## src/rtl/sgmii_link_manager.sv

```systemverilog
// rtl/sgmii_link_manager.sv - SGMII PCS bring-up and link supervision as a Wishbone master
// Programs advertisement, restarts AN, reads partner ability, retries on timeout, restarts on link loss.
module sgmii_link_manager #(
  parameter logic [7:0]  P_ADDR_CTRL    = 8'h00,
  parameter logic [7:0]  P_ADDR_ADV     = 8'h04,
  parameter logic [7:0]  P_ADDR_LPA     = 8'h05,
  parameter logic [15:0] P_ADV          = 16'h4001,
  parameter logic [15:0] P_CTRL_RESTART = 16'h1200,
  parameter logic [15:0] P_CTRL_RUN     = 16'h1000,
  parameter logic [23:0] P_LINK_TO      = 24'd1_250_000,
  parameter logic [23:0] P_AN_TO        = 24'd1_250_000,
  parameter logic [7:0]  P_BUS_TO       = 8'd64,
  parameter logic [1:0]  P_MAX_RETRY    = 2'd3
) (
  input  logic        i_Clk,
  input  logic        i_ARst_L,
  input  logic        i_Enable,
  output logic        o_Cyc,
  output logic        o_Stb,
  output logic        o_WEn,
  output logic [7:0]  o8_Addr,
  output logic [31:0] o32_WrData,
  input  logic [31:0] i32_RdData,
  input  logic        i_Ack,
  input  logic        i_Linkup,
  input  logic        i_ANDone,
  output logic        o_Up,
  output logic        o_Fail,
  output logic [3:0]  o4_State,
  output logic [1:0]  o2_Retries,
  output logic [7:0]  o8_LinkDrops,
  output logic [15:0] o16_LpAbility
);

  typedef enum logic [3:0] {
    IDLE      = 4'd0,
    WR_ADV    = 4'd1,
    WR_RST    = 4'd2,
    WR_RUN    = 4'd3,
    WAIT_LINK = 4'd4,
    WAIT_AN   = 4'd5,
    RD_LPA    = 4'd6,
    UP        = 4'd7,
    FAIL      = 4'd8
  } tState;

  tState       state, stateNxt;
  logic [23:0] timer, timerNxt;
  logic        cyc, cycNxt;
  logic        wen, wenNxt;
  logic [7:0]  addr, addrNxt;
  logic [15:0] wrData, wrDataNxt;
  logic [1:0]  retries, retriesNxt;
  logic [7:0]  drops, dropsNxt;
  logic [15:0] lpAbility, lpAbilityNxt;
  logic        up, upNxt;
  logic        fail, failNxt;
  logic        busDone, busTimeout, retryAvail, inWait;
  logic        unusedRdHi;

  assign unusedRdHi = ^i32_RdData[31:16];

  function automatic logic isBusState(input tState s);
    return (s == WR_ADV) || (s == WR_RST) || (s == WR_RUN) || (s == RD_LPA);
  endfunction

  assign busDone    = cyc & i_Ack;
  assign busTimeout = cyc & ~i_Ack & (timer == {16'd0, P_BUS_TO});
  assign retryAvail = retries < P_MAX_RETRY;
  assign inWait     = (state == WAIT_LINK) || (state == WAIT_AN);

  always_ff @(posedge i_Clk or negedge i_ARst_L) begin
    if (!i_ARst_L) begin
      state     <= IDLE;
      timer     <= '0;
      cyc       <= 1'b0;
      wen       <= 1'b0;
      addr      <= '0;
      wrData    <= '0;
      retries   <= '0;
      drops     <= '0;
      lpAbility <= '0;
      up        <= 1'b0;
      fail      <= 1'b0;
    end else begin
      state     <= stateNxt;
      timer     <= timerNxt;
      cyc       <= cycNxt;
      wen       <= wenNxt;
      addr      <= addrNxt;
      wrData    <= wrDataNxt;
      retries   <= retriesNxt;
      drops     <= dropsNxt;
      lpAbility <= lpAbilityNxt;
      up        <= upNxt;
      fail      <= failNxt;
    end
  end

  // An open bus cycle always runs to ack or timeout before enable is honoured.
  always_comb begin
    stateNxt = state;
    case (state)
      IDLE: if (i_Enable) stateNxt = WR_ADV;
      WR_ADV, WR_RST, WR_RUN, RD_LPA: begin
        if (busDone) begin
          if (!i_Enable)             stateNxt = IDLE;
          else if (state == WR_ADV)  stateNxt = WR_RST;
          else if (state == WR_RST)  stateNxt = WR_RUN;
          else if (state == WR_RUN)  stateNxt = WAIT_LINK;
          else                       stateNxt = UP;
        end else if (busTimeout) begin
          stateNxt = i_Enable ? FAIL : IDLE;
        end else if (!cyc && !i_Enable) begin
          stateNxt = IDLE;
        end
      end
      WAIT_LINK: begin
        if (!i_Enable)               stateNxt = IDLE;
        else if (i_Linkup)           stateNxt = WAIT_AN;
        else if (timer == P_LINK_TO) stateNxt = retryAvail ? WR_RST : FAIL;
      end
      WAIT_AN: begin
        if (!i_Enable)             stateNxt = IDLE;
        else if (!i_Linkup)        stateNxt = WAIT_LINK;
        else if (i_ANDone)         stateNxt = RD_LPA;
        else if (timer == P_AN_TO) stateNxt = retryAvail ? WR_RST : FAIL;
      end
      UP: begin
        if (!i_Enable)      stateNxt = IDLE;
        else if (!i_Linkup) stateNxt = WR_RST;
      end
      FAIL:    if (!i_Enable) stateNxt = IDLE;
      default: stateNxt = IDLE;
    endcase
  end

  always_comb begin
    cycNxt       = cyc;
    wenNxt       = wen;
    addrNxt      = addr;
    wrDataNxt    = wrData;
    timerNxt     = timer;
    retriesNxt   = retries;
    dropsNxt     = drops;
    lpAbilityNxt = lpAbility;
    if (cyc) begin
      if (i_Ack || busTimeout) begin
        cycNxt    = 1'b0;
        wenNxt    = 1'b0;
        addrNxt   = '0;
        wrDataNxt = '0;
        timerNxt  = '0;
      end else begin
        timerNxt = timer + 24'd1;
      end
    end else if (isBusState(stateNxt) && (stateNxt == state || state == IDLE)) begin
      // Leaving IDLE opens the first cycle at once; later states open one edge after entry.
      cycNxt   = 1'b1;
      timerNxt = '0;
      case (stateNxt)
        WR_ADV:  begin wenNxt = 1'b1; addrNxt = P_ADDR_ADV;  wrDataNxt = P_ADV;          end
        WR_RST:  begin wenNxt = 1'b1; addrNxt = P_ADDR_CTRL; wrDataNxt = P_CTRL_RESTART; end
        WR_RUN:  begin wenNxt = 1'b1; addrNxt = P_ADDR_CTRL; wrDataNxt = P_CTRL_RUN;     end
        default: begin wenNxt = 1'b0; addrNxt = P_ADDR_LPA;  wrDataNxt = '0;             end
      endcase
    end else if (inWait) begin
      timerNxt = (stateNxt == state) ? timer + 24'd1 : '0;
    end

    if (stateNxt == IDLE) begin
      retriesNxt = '0;
    end else if (inWait && stateNxt == WR_RST) begin
      retriesNxt = retries + 2'd1;
    end else if (state == UP && stateNxt == WR_RST) begin
      retriesNxt = '0;
      if (drops != 8'hFF) dropsNxt = drops + 8'd1;
    end
    if (state == RD_LPA && busDone) begin
      lpAbilityNxt = i32_RdData[15:0];
      retriesNxt   = '0;
    end
    upNxt   = (stateNxt == UP);
    failNxt = (stateNxt == FAIL);
  end

  assign o_Cyc         = cyc;
  assign o_Stb         = cyc;
  assign o_WEn         = wen;
  assign o8_Addr       = addr;
  assign o32_WrData    = {16'd0, wrData};
  assign o_Up          = up;
  assign o_Fail        = fail;
  assign o4_State      = state;
  assign o2_Retries    = retries;
  assign o8_LinkDrops  = drops;
  assign o16_LpAbility = lpAbility;

endmodule

```

## config.mk

```make
export PLATFORM = asap7
export DESIGN_NAME = sgmii_link_manager
export DESIGN_NICKNAME = d
export VERILOG_FILES = /design/src/rtl/sgmii_link_manager.sv
export SDC_FILE = /design/constraint.sdc
export NUM_CORES = 1
export LEC_CHECK = 0
export ABC_CLOCK_PERIOD_IN_PS = 400
export BUFFER_PORTS_ARGS = -buffer_cell BUFx2_ASAP7_75t_R
export CAP_MARGIN = 10
export CORE_ASPECT_RATIO = 0.9
export CORE_UTILIZATION = 56
export CORNER = BC
export CTS_BUF_LIST = BUFx4_ASAP7_75t_R
export CTS_CLUSTER_SIZE = 12
export DETAILED_ROUTE_END_ITERATION = 16
export PLACE_DENSITY = 0.84
export SLEW_MARGIN = 15
export SYNTH_ARGS = -nofsm -noshare
export SYNTH_HDL_FRONTEND = slang
export SYNTH_SLANG_ARGS = --single-unit
```

## constraint.sdc

```tcl
# times in ps, capacitances in fF
create_clock -name i_Clk -period 400 [get_ports i_Clk]
set_input_delay 0 -clock i_Clk [delete_from_list [all_inputs] [get_ports i_Clk]]
set_output_delay 0 -clock i_Clk [all_outputs]
set_load 1 [all_outputs]
```

==> results by group, run 1 <==
Outcome
  – Status: finished clean

Floorplan
  – Die X: ~13 um
  – Ports: between 100 and 150
  – Die Ht: between 10 and 15 um
  – Total die area: between 150 and 200 sq um
  – Core ar.: 106 sq um
  – FP Rows: 36
  – Initial Util: 0.567

Timing
  – Hold_ws: between 0.6 and 0.7 ps
  – RSZ-0062 raised after global routing: no
  – Slew HR: 0.342
  – Final period util: 0.921
  – Setup_tns: 0 ps
  – Worst slew pin tran: 211 ps
  – F_max: 2710 MHz
  – Final setup fails: 0
  – Fin crit period: ~370 ps
  – Final Skew: 3.22 ps
  – Slew Limit Fails: 0
  – Final hold viol count: 0

CTS
  – Worst-path clk slew: ~17 ps
  – Num CTS Buffers: 9
  – Sink Count: 62
  – H-tree levels: 3
  – Clock buffer depth: 2
  – CTS root buf: BUFx4
  – Skew-Pair Late Insertion Delay: 47 ps
  – CTS tree: built

Setup path
  – Crit-path max cell delay: 58 ps
  – CP startpoint: timer[2]
  – Crit end category: flip-flop
  – Crit-path max FO: 6
  – CP Launch Type: flip-flop
  – WP data arrival: roughly 400 ps
  – Sequence of cells on the critical path: OR4x2 -> OR4x2 -> OR4x1 -> OR3x2 -> OR4x2 -> OR3x2 -> OR4x1 -> XNOR2x1 -> OR3x1 -> OAI21x1
  – Worst reg2reg path depth: 10
  – Critical Setup Path Class: reg -> reg
  – Critical Path RT: 432 ps
  – Crit path max-delay family: simple AND/OR/NAND/NOR gates
  – Most frequent CP cell: OR4x2
  – CP bufs+invs: 0
  – Reg2reg setup slack: approximately 32 ps
  – Reg2reg start: timer[2]
  – Worst path depth: 10
  – CP max stage cell: DFFASRHQNx1

Placed design
  – Placed inst area: 66.4 sq um
  – Dpl cells: between 600 and 700
  – I/O Buffers: 62
  – HPWL after DPL: 835 um
  – Routability cong.: a little over 0.5

Routing
  – DRT Pass-1 Iters: 4
  – Via count: ~4700
  – Detail Route Antenna Nets: 0
  – DRT iter0 DRCs: 92
  – DR DRC count: 0
  – WL final: around 1300 um
  – Vias per std cell: around 6.7
  – WL/cell: between 1.5 and 2 um

Final layout
  – Antenna diode count: 0
  – FILL cells: roughly 510
  – Share of cells above drive strength 1: 0.363
  – Design Area, Final: around 73 sq um
  – Final Non-Filler Cells: about 710
  – Register area: between 20 and 25 sq um
  – Commonest cells after routing, fill and taps aside: BUFx2, DFFASRHQNx1, TIEHIx1
  – Area of the multi-input gates: approximately 29 sq um
  – Final #Nets: approximately 670
  – Area grow syn2layout: 21.2%
  – Commonest non-fill, non-tap cell in the layout: BUFx2

Pwr
  – PwrDens: 13900 nW/um^2
  – Total design power: 1.01 mW
  – Worst VDD drop: about 7.8 mV
  – Leakage power total: between 30 and 40 nW

GRT
  – GRT Residual Overflow: 0
  – Vias in the first global route: between 4000 and 5000
  – Gr usage total: 0.104
  – Largest net degree at the start of global routing: 63
  – First-pass GRT wire length: just over 2000 um

Synth
  – Post-Syn Instances: about 450
  – Syn avg cell area: around 0.13 sq um
  – Asr flop ratio synth: 1.00
  – Mapped Area: around 60 sq um
  – Yosys Warn Count: 1
  – Leading area contributor after synthesis: DFFASRHQNx1
  – Main flop type after synthesis: DFFASRHQNx1
  – Sequential cell area fraction in the yosys report: 0.393
  – Largest cells by area after synthesis: DFFASRHQNx1, BUFx2, OAI22x1
  – Synth top area share: 0.393
  – Yosys reg bits: 62
  – Synth unique cells: 41

Min path
  – Hold Path Class: in -> async

Flow run
  – Max cap viols: 0
registers in the layout, summed over array words and instances, names as in the netlist:
name and count:
o8_LinkDrops 8, o8_Addr 2, wrData 3, o_Fail 1, o_Up 1, timer 24
o16_LpAbility 16, o2_Retries 2, o_WEn 1, o4_State 3, o_Cyc 1
cell usage after synthesis, types with 5 or more instances:
cell	number
OR3x1	11
OR4x1	10
OAI22x1	24
XNOR2x2	9
INVx1	61
AND5x1	8
OAI21x1	6
DFFASRHQNx1	62
OA211x2	6
AND4x1	13
BUFx2	53
AND3x1	8
NAND2x1	28
AO21x1	26
NOR2x1	35
OR2x2	6
AND2x2	16
OA21x2	24
AO32x1	5
layout make-up:
type | instances | share of cell area
Clock buffer | 9 | 0.0127
Clock inverter | 7 | 0.00824
Inverter | 61 | 0.0368
Multi-Input combinational cell | 267 | 0.395
Sequential cell | 62 | 0.324
Tap cell | 72 | 0.0289
Tie cell | 96 | 0.0579
Timing Repair Buffer | 134 | 0.136
cells by family after synthesis:
family | count (synthesis) | synth area share
and+or+nand+nor | 154 | 0.248
buffers and inverters | 123 | 0.127
AOI/OAI and AO/OA | 101 | 0.198
DFF | 62 | 0.393
xor gates and xnor gates | 12 | 0.0324
other | 2 | 0.00146
repair_timing:
item | 4_1_cts | 5_1_grt
hold buffers | 62 | 1
setup endpoints to repair | 0 | 0
resized for setup | 0 | 0
setup buffers | 0 | 0
endpoints found under the hold margin | 29 | 1
routing by layer:
layer  global-route usage  up-vias  wire [um]
M6                      0        0          0
M7                      0        -          0
M5                 0.0349        0         72
M1                      -     1755          -
M2                  0.208     2516        390
M3                  0.232      391        676
M4                 0.0292       80        147
per-stage QoR:
step            util  setup WS, ps
6_report       0.688          31.6
3_5_place_dp   0.630          37.3
3_3_place_gp   0.630          39.1
5_1_grt        0.688          24.4
2_1_floorplan      -          49.3
4_1_cts        0.687          33.6
path summary, 6_finish.rpt:
| path | end |
|---|---|
| worst max-delay path | timer[23] |
| worst min-delay path | o16_LpAbility[6] |
| worst max register to register | timer[23] |
| worst min register to register | o_WEn |
| max in group asynchronous | o8_Addr[0] |
| min in group i_Clk | o16_LpAbility[4] |
worst reg2reg max path, stage by stage, from the launching register on:
cell	delay, ps
DFFASRHQNx1	58
OR4x2	43
OR4x2	41
OR4x1	34
OR3x2	32
OR4x2	37
OR3x2	31
OR4x1	31
XNOR2x1	17
OR3x1	24
OAI21x1	6
where the power goes:
part | internal, mW | switching [mW]
clock network | 0.0646 | 0.101
registers | 0.203 | 0.0284
logic | 0.265 | 0.346
Power figures use the tool's default switching activity.
==> run 2: changes to the inputs <==
==> constraint.sdc (replaced) <==
# times in ps, capacitances in fF
create_clock -name i_Clk -period 400 [get_ports i_Clk]
set_input_delay 60 -clock i_Clk [delete_from_list [all_inputs] [get_ports i_Clk]]
set_output_delay 60 -clock i_Clk [all_outputs]
set_load 1 [all_outputs]
==> results by group, run 2 (synthesized netlist as in run 1, its figures left out) <==
Outcome
  – Status: finished clean

Placed design
  – Routability cong.: roughly 0.51
  – HPWL after DPL: about 830 um
  – I/O Buffers: 62
  – Dpl cells: about 630
  – Placed inst area: 66.4 sq um

Setup path
  – Reg2reg end: timer[23]
  – CP endpoint: timer[23]
  – Crit-path max FO: 6
  – Worst reg2reg path depth: 10
  – CP Launch Type: flip-flop
  – Reg2reg setup slack: roughly 33 ps
  – Crit end category: flip-flop
  – Most frequent CP cell: OR4x2
  – CP max stage cell: DFFASRHQNx1
  – Reg2reg start: timer[3]
  – CP startpoint: timer[3]
  – Crit-path max cell delay: 57 ps
  – Critical Path RT: 435 ps
  – Critical Setup Path Class: reg -> reg
  – Sequence of cells on the critical path: OR4x2 -> OR4x2 -> OR4x1 -> OR3x2 -> OR4x2 -> OR3x2 -> OR4x1 -> XNOR2x1 -> OR3x1 -> OAI21x1
  – WP data arrival: between 400 and 500 ps

Routing
  – Via count: between 4000 and 5000
  – DR DRC count: 0
  – Detail Route Antenna Nets: 0
  – DRT iter0 DRCs: 106
  – Vias per std cell: approximately 6.7
  – M3 Wirelength: around 550 um
  – Routed length on M2: around 370 um
  – WL/cell: 1.73 um
  – M4 wire length: approximately 120 um
  – DRT Pass-1 Iters: 4
  – WL final: 1110 um

Final layout
  – Biggest register: timer
  – Largest register FFs: 24
  – Design Area, Final: 67.9 sq um
  – Share of cells above drive strength 1: 0.293
  – Commonest cells after routing, fill and taps aside: BUFx2, DFFASRHQNx1, TIEHIx1
  – Antenna diode count: 0
  – Area grow syn2layout: 13.5%
  – Final Non-Filler Cells: approximately 650
  – Final Core Density: 0.644
  – Final #Nets: 606

Pwr
  – Internal: between 0.5 and 0.6 mW
  – PwrDens: roughly 14000 nW/um^2
  – Net Switching: about 0.46 mW
  – Flop pwr share: 0.234
  – Worst VDD drop: approximately 7.7 mV
  – Clock power share: 0.166
  – Leakage power total: between 30 and 40 nW
  – Switching share of power: 0.470
  – Logic pwr share: 0.600

Timing
  – Worst slew pin tran: roughly 210 ps
  – F_max: approximately 2700 MHz
  – Final hold viol count: 0
  – RSZ-0062 raised after global routing: no
  – Final setup fails: 0
  – Fin crit period: between 300 and 400 ps
  – Slew Limit Fails: 0
  – Hold_ws: 24.0 ps
  – Final Skew: roughly 3.4 ps
  – Final period util: 0.918
  – Slew HR: 0.333
  – Setup_tns: 0 ps

CTS
  – Hold_buf cts: 0
  – Setup repair bufs after CTS: 0
  – Clock buffer depth: 2
  – Num CTS Buffers: 9
  – Sink Count: 62
  – CTS root buf: BUFx4
  – CTS tree: built
  – H-tree levels: 3
  – Skew-Pair Late Insertion Delay: around 47 ps
  – Worst-path clk slew: between 15 and 20 ps
  – Post-CTS resize count: 0

Floorplan
  – FP Rows: 36
  – Initial Util: 0.567
  – Total die area: ~150 sq um
  – Ports: 113
  – Die Ht: around 12 um
  – Die X: 12.9 um
  – Core ar.: 106 sq um

Min path
  – Hold Path Class: in -> reg

GRT
  – GRT Residual Overflow: 0
  – First-pass GRT wire length: around 1800 um
  – Gr usage total: 0.0893
  – Vias in the first global route: 4074
  – Largest net degree at the start of global routing: 63

Flow run
  – Max cap viols: 0
run 2: layout make-up:
cell class	instances	area (sq um)
tie cells	96	4.20
flip-flops and latches	62	23.5
well taps	72	2.10
repair buffers	71	5.31
multi-input cells	267	28.7
clock inverters	7	0.583
fillers	537	37.6
inverters	61	2.67
clock buffers	9	0.919
run 2: metal layers:
metal | track usage | part of all wire
M6 | 0 | 0
M5 | 0.0393 | 0.066
M7 | 0 | 0
M4 | 0.0284 | 0.11
M3 | 0.180 | 0.49
M2 | 0.193 | 0.33
run 2: worst min path at each step:
stage,from,endpoint,slack [ps],cells past startpoint
global route,i32_RdData[8],o16_LpAbility[8],21,2
detailed placement,wrData[12],wrData[12],39,1
global placement,wrData[0],wrData[0],38,1
CTS,i32_RdData[8],o16_LpAbility[8],23,2
floorplan,wrData[0],wrData[0],37,1
finish,i32_RdData[8],o16_LpAbility[8],24,2
run 2: through the flow:
step	worst slack, ps	power, mW
global route	27.2	1.01
detailed placement	37.3	0.819
global placement	40.0	0.808
floorplan	49.3	0.784
finish	32.9	0.980
CTS	35.2	0.980
run 2: power by group through the flow:
stage | Sequential [mW] | Clock [mW] | Combinational (mW)
after floorplan | 0.230 | 0 | 0.554
after CTS | 0.230 | 0.164 | 0.586
after detailed placement | 0.235 | 0 | 0.584
after global routing | 0.231 | 0.171 | 0.610
final | 0.230 | 0.162 | 0.588
after global placement | 0.234 | 0 | 0.574
run 2: critical path: cells and delay by family (launching register included):
family | cells | cell delay, ps
and+or+nand+nor | 8 | 272
xor gates and xnor gates | 1 | 17
AOI/OAI and AO/OA | 1 | 6
DFF | 1 | 57
==> run 3: changes to the inputs <==
--- a/config.mk
+++ b/config.mk
@@ -8,7 +8,6 @@
 export ABC_CLOCK_PERIOD_IN_PS = 400
 export BUFFER_PORTS_ARGS = -buffer_cell BUFx2_ASAP7_75t_R
 export CAP_MARGIN = 10
-export CORE_ASPECT_RATIO = 0.9
 export CORE_UTILIZATION = 56
 export CORNER = BC
 export CTS_BUF_LIST = BUFx4_ASAP7_75t_R
==> results by group, run 3 (synthesized netlist as in run 1, its figures left out) <==
Final layout
  – Antenna diode count: 0
  – FILL cells: around 570
  – Final #Nets: slightly above 600
  – Commonest cells after routing, fill and taps aside: BUFx2, DFFASRHQNx1, TIEHIx1
  – Biggest register: timer
  – Area grow syn2layout: 13.0%
  – Share of cells above drive strength 1: 0.289
  – Largest register FFs: 24
  – Final Core Density: 0.660

CTS
  – Skew-Pair Late Insertion Delay: between 40 and 50 ps
  – H-tree levels: 3
  – Num CTS Buffers: 9
  – Hold_buf cts: 0
  – Post-CTS resize count: 0
  – Worst-path clk slew: 16 ps
  – Sink Count: 62
  – CTS root buf: BUFx4
  – Setup repair bufs after CTS: 0
  – CTS tree: built
  – Clock buffer depth: 2

Setup path
  – Most frequent CP cell: OR4x2
  – Critical Path RT: approximately 430 ps
  – CP Launch Type: flip-flop
  – Sequence of cells on the critical path: OR4x2 -> OR4x2 -> OR4x1 -> OR3x2 -> OR4x2 -> OR3x2 -> OR4x1 -> XNOR2x1 -> OR3x1 -> OAI21x1
  – Worst reg2reg path depth: 10
  – Crit end category: flip-flop
  – Reg2reg start: timer[2]
  – Reg2reg setup slack: 34 ps
  – CP max stage cell: DFFASRHQNx1
  – Crit-path max FO: 6
  – Crit-path max cell delay: about 58 ps
  – Critical Setup Path Class: reg -> reg
  – WP data arrival: 399 ps
  – Reg2reg end: timer[23]

Routing
  – WL/cell: between 1.5 and 2 um
  – Vias per std cell: between 6 and 7
  – WL final: 1130 um
  – M4 wire length: 130 um
  – M3 Wirelength: 566 um
  – DRT Pass-1 Iters: 4
  – Routed length on M2: between 300 and 400 um
  – Via count: approximately 4300
  – DRT iter0 DRCs: 171
  – DR DRC count: 0
  – Detail Route Antenna Nets: 0

GRT
  – First-pass GRT wire length: about 1800 um
  – Gr usage total: 0.0910
  – Largest net degree at the start of global routing: 63
  – GRT Residual Overflow: 0
  – Vias in the first global route: 4081

Timing
  – Slew HR: 0.356
  – Worst slew pin tran: slightly above 200 ps
  – Fin crit period: roughly 370 ps
  – Hold_ws: around 25 ps
  – RSZ-0062 raised after global routing: no
  – Final period util: 0.915
  – Final worst setup slack: between 30 and 40 ps
  – Final hold viol count: 0
  – Setup_tns: 0 ps
  – Slew Limit Fails: 0
  – F_max: roughly 2700 MHz
  – Final setup fails: 0
  – Final Skew: about 3 ps

Pwr
  – Logic pwr share: 0.608
  – PwrDens: roughly 14000 nW/um^2
  – Switching share of power: 0.466
  – Leakage power total: between 30 and 40 nW
  – Worst VDD drop: roughly 6.5 mV
  – Net Switching: ~0.45 mW
  – Total design power: around 0.96 mW
  – Clock power share: 0.151
  – Flop pwr share: 0.241
  – Internal: a little over 0.5 mW

Min path
  – Hold depth: 2
  – Worst-case hold path end point: o16_LpAbility[0]
  – Hold Path Class: in -> reg
  – Worst hold start: i32_RdData[0]

Outcome
  – Status: finished clean

Floorplan
  – Ports: between 100 and 150
  – FP Rows: 37
  – Initial Util: 0.584
  – Die X: 12.3 um
  – Core ar.: about 100 sq um
  – Total die area: between 150 and 200 sq um
  – Die Ht: 12.3 um

Placed design
  – Routability cong.: roughly 0.5
  – Setup Slack @ Placement: about 37 ps
  – I/O Buffers: between 60 and 70
  – HPWL after DPL: 839 um

Flow run
  – Max cap viols: 0
-- run 3: power groups by stage --
stage                     registers, mW  clock network [mW]  logic (mW)
after floorplan                   0.230                   0       0.554
after global placement            0.235                   0       0.573
after detailed placement          0.235                   0       0.581
after CTS                         0.231               0.146       0.582
after global routing              0.233               0.154       0.605
final                             0.231               0.145       0.584
-- run 3: worst max-delay path by stage --
stage	start	endpoint	slack [ps]	cells after the start
detailed placement	timer[2]	timer[23]	37	10
floorplan	timer[1]	timer[23]	49	10
global route	timer[2]	timer[23]	28	10
CTS	timer[2]	timer[23]	35	10
finish	timer[2]	timer[23]	34	10
global placement	timer[2]	timer[23]	39	10
-- run 3: layer usage --
metal  global-route usage  up-vias  part of all wire
M5                 0.0391        2             0.062
M7                      0        -                 0
M3                  0.190      326              0.50
M2                  0.191     2311              0.32
M4                 0.0270       76              0.11
M6                      0        0                 0
M1                      -     1624                 -
-- run 3: metrics by stage --
stage,cells,cell area [sq um]
after floorplan,548,63.9
after global placement,629,66.3
after detailed placement,629,66.3
after CTS,644,67.6
after global routing,644,67.6
final,644,67.6
-- run 3: cell type report --
class | instances | area [sq um] | area share
Inverter | 61 | 2.67 | 0.0395
Sequential cell | 62 | 23.5 | 0.348
Tie cell | 96 | 4.20 | 0.0621
Tap cell | 74 | 2.16 | 0.0319
Clock buffer | 9 | 0.919 | 0.0136
Timing Repair Buffer | 69 | 5.13 | 0.0759
Multi-Input combinational cell | 267 | 28.7 | 0.424
Clock inverter | 6 | 0.379 | 0.00561
-- run 3: worst max-delay path, delay by kind of cell, from the launching register on --
family	cells	cell delay, ps
AND/OR/NAND/NOR	8	270
flip-flops	1	58
XOR/XNOR	1	16
AO/OA/AOI/OAI	1	6
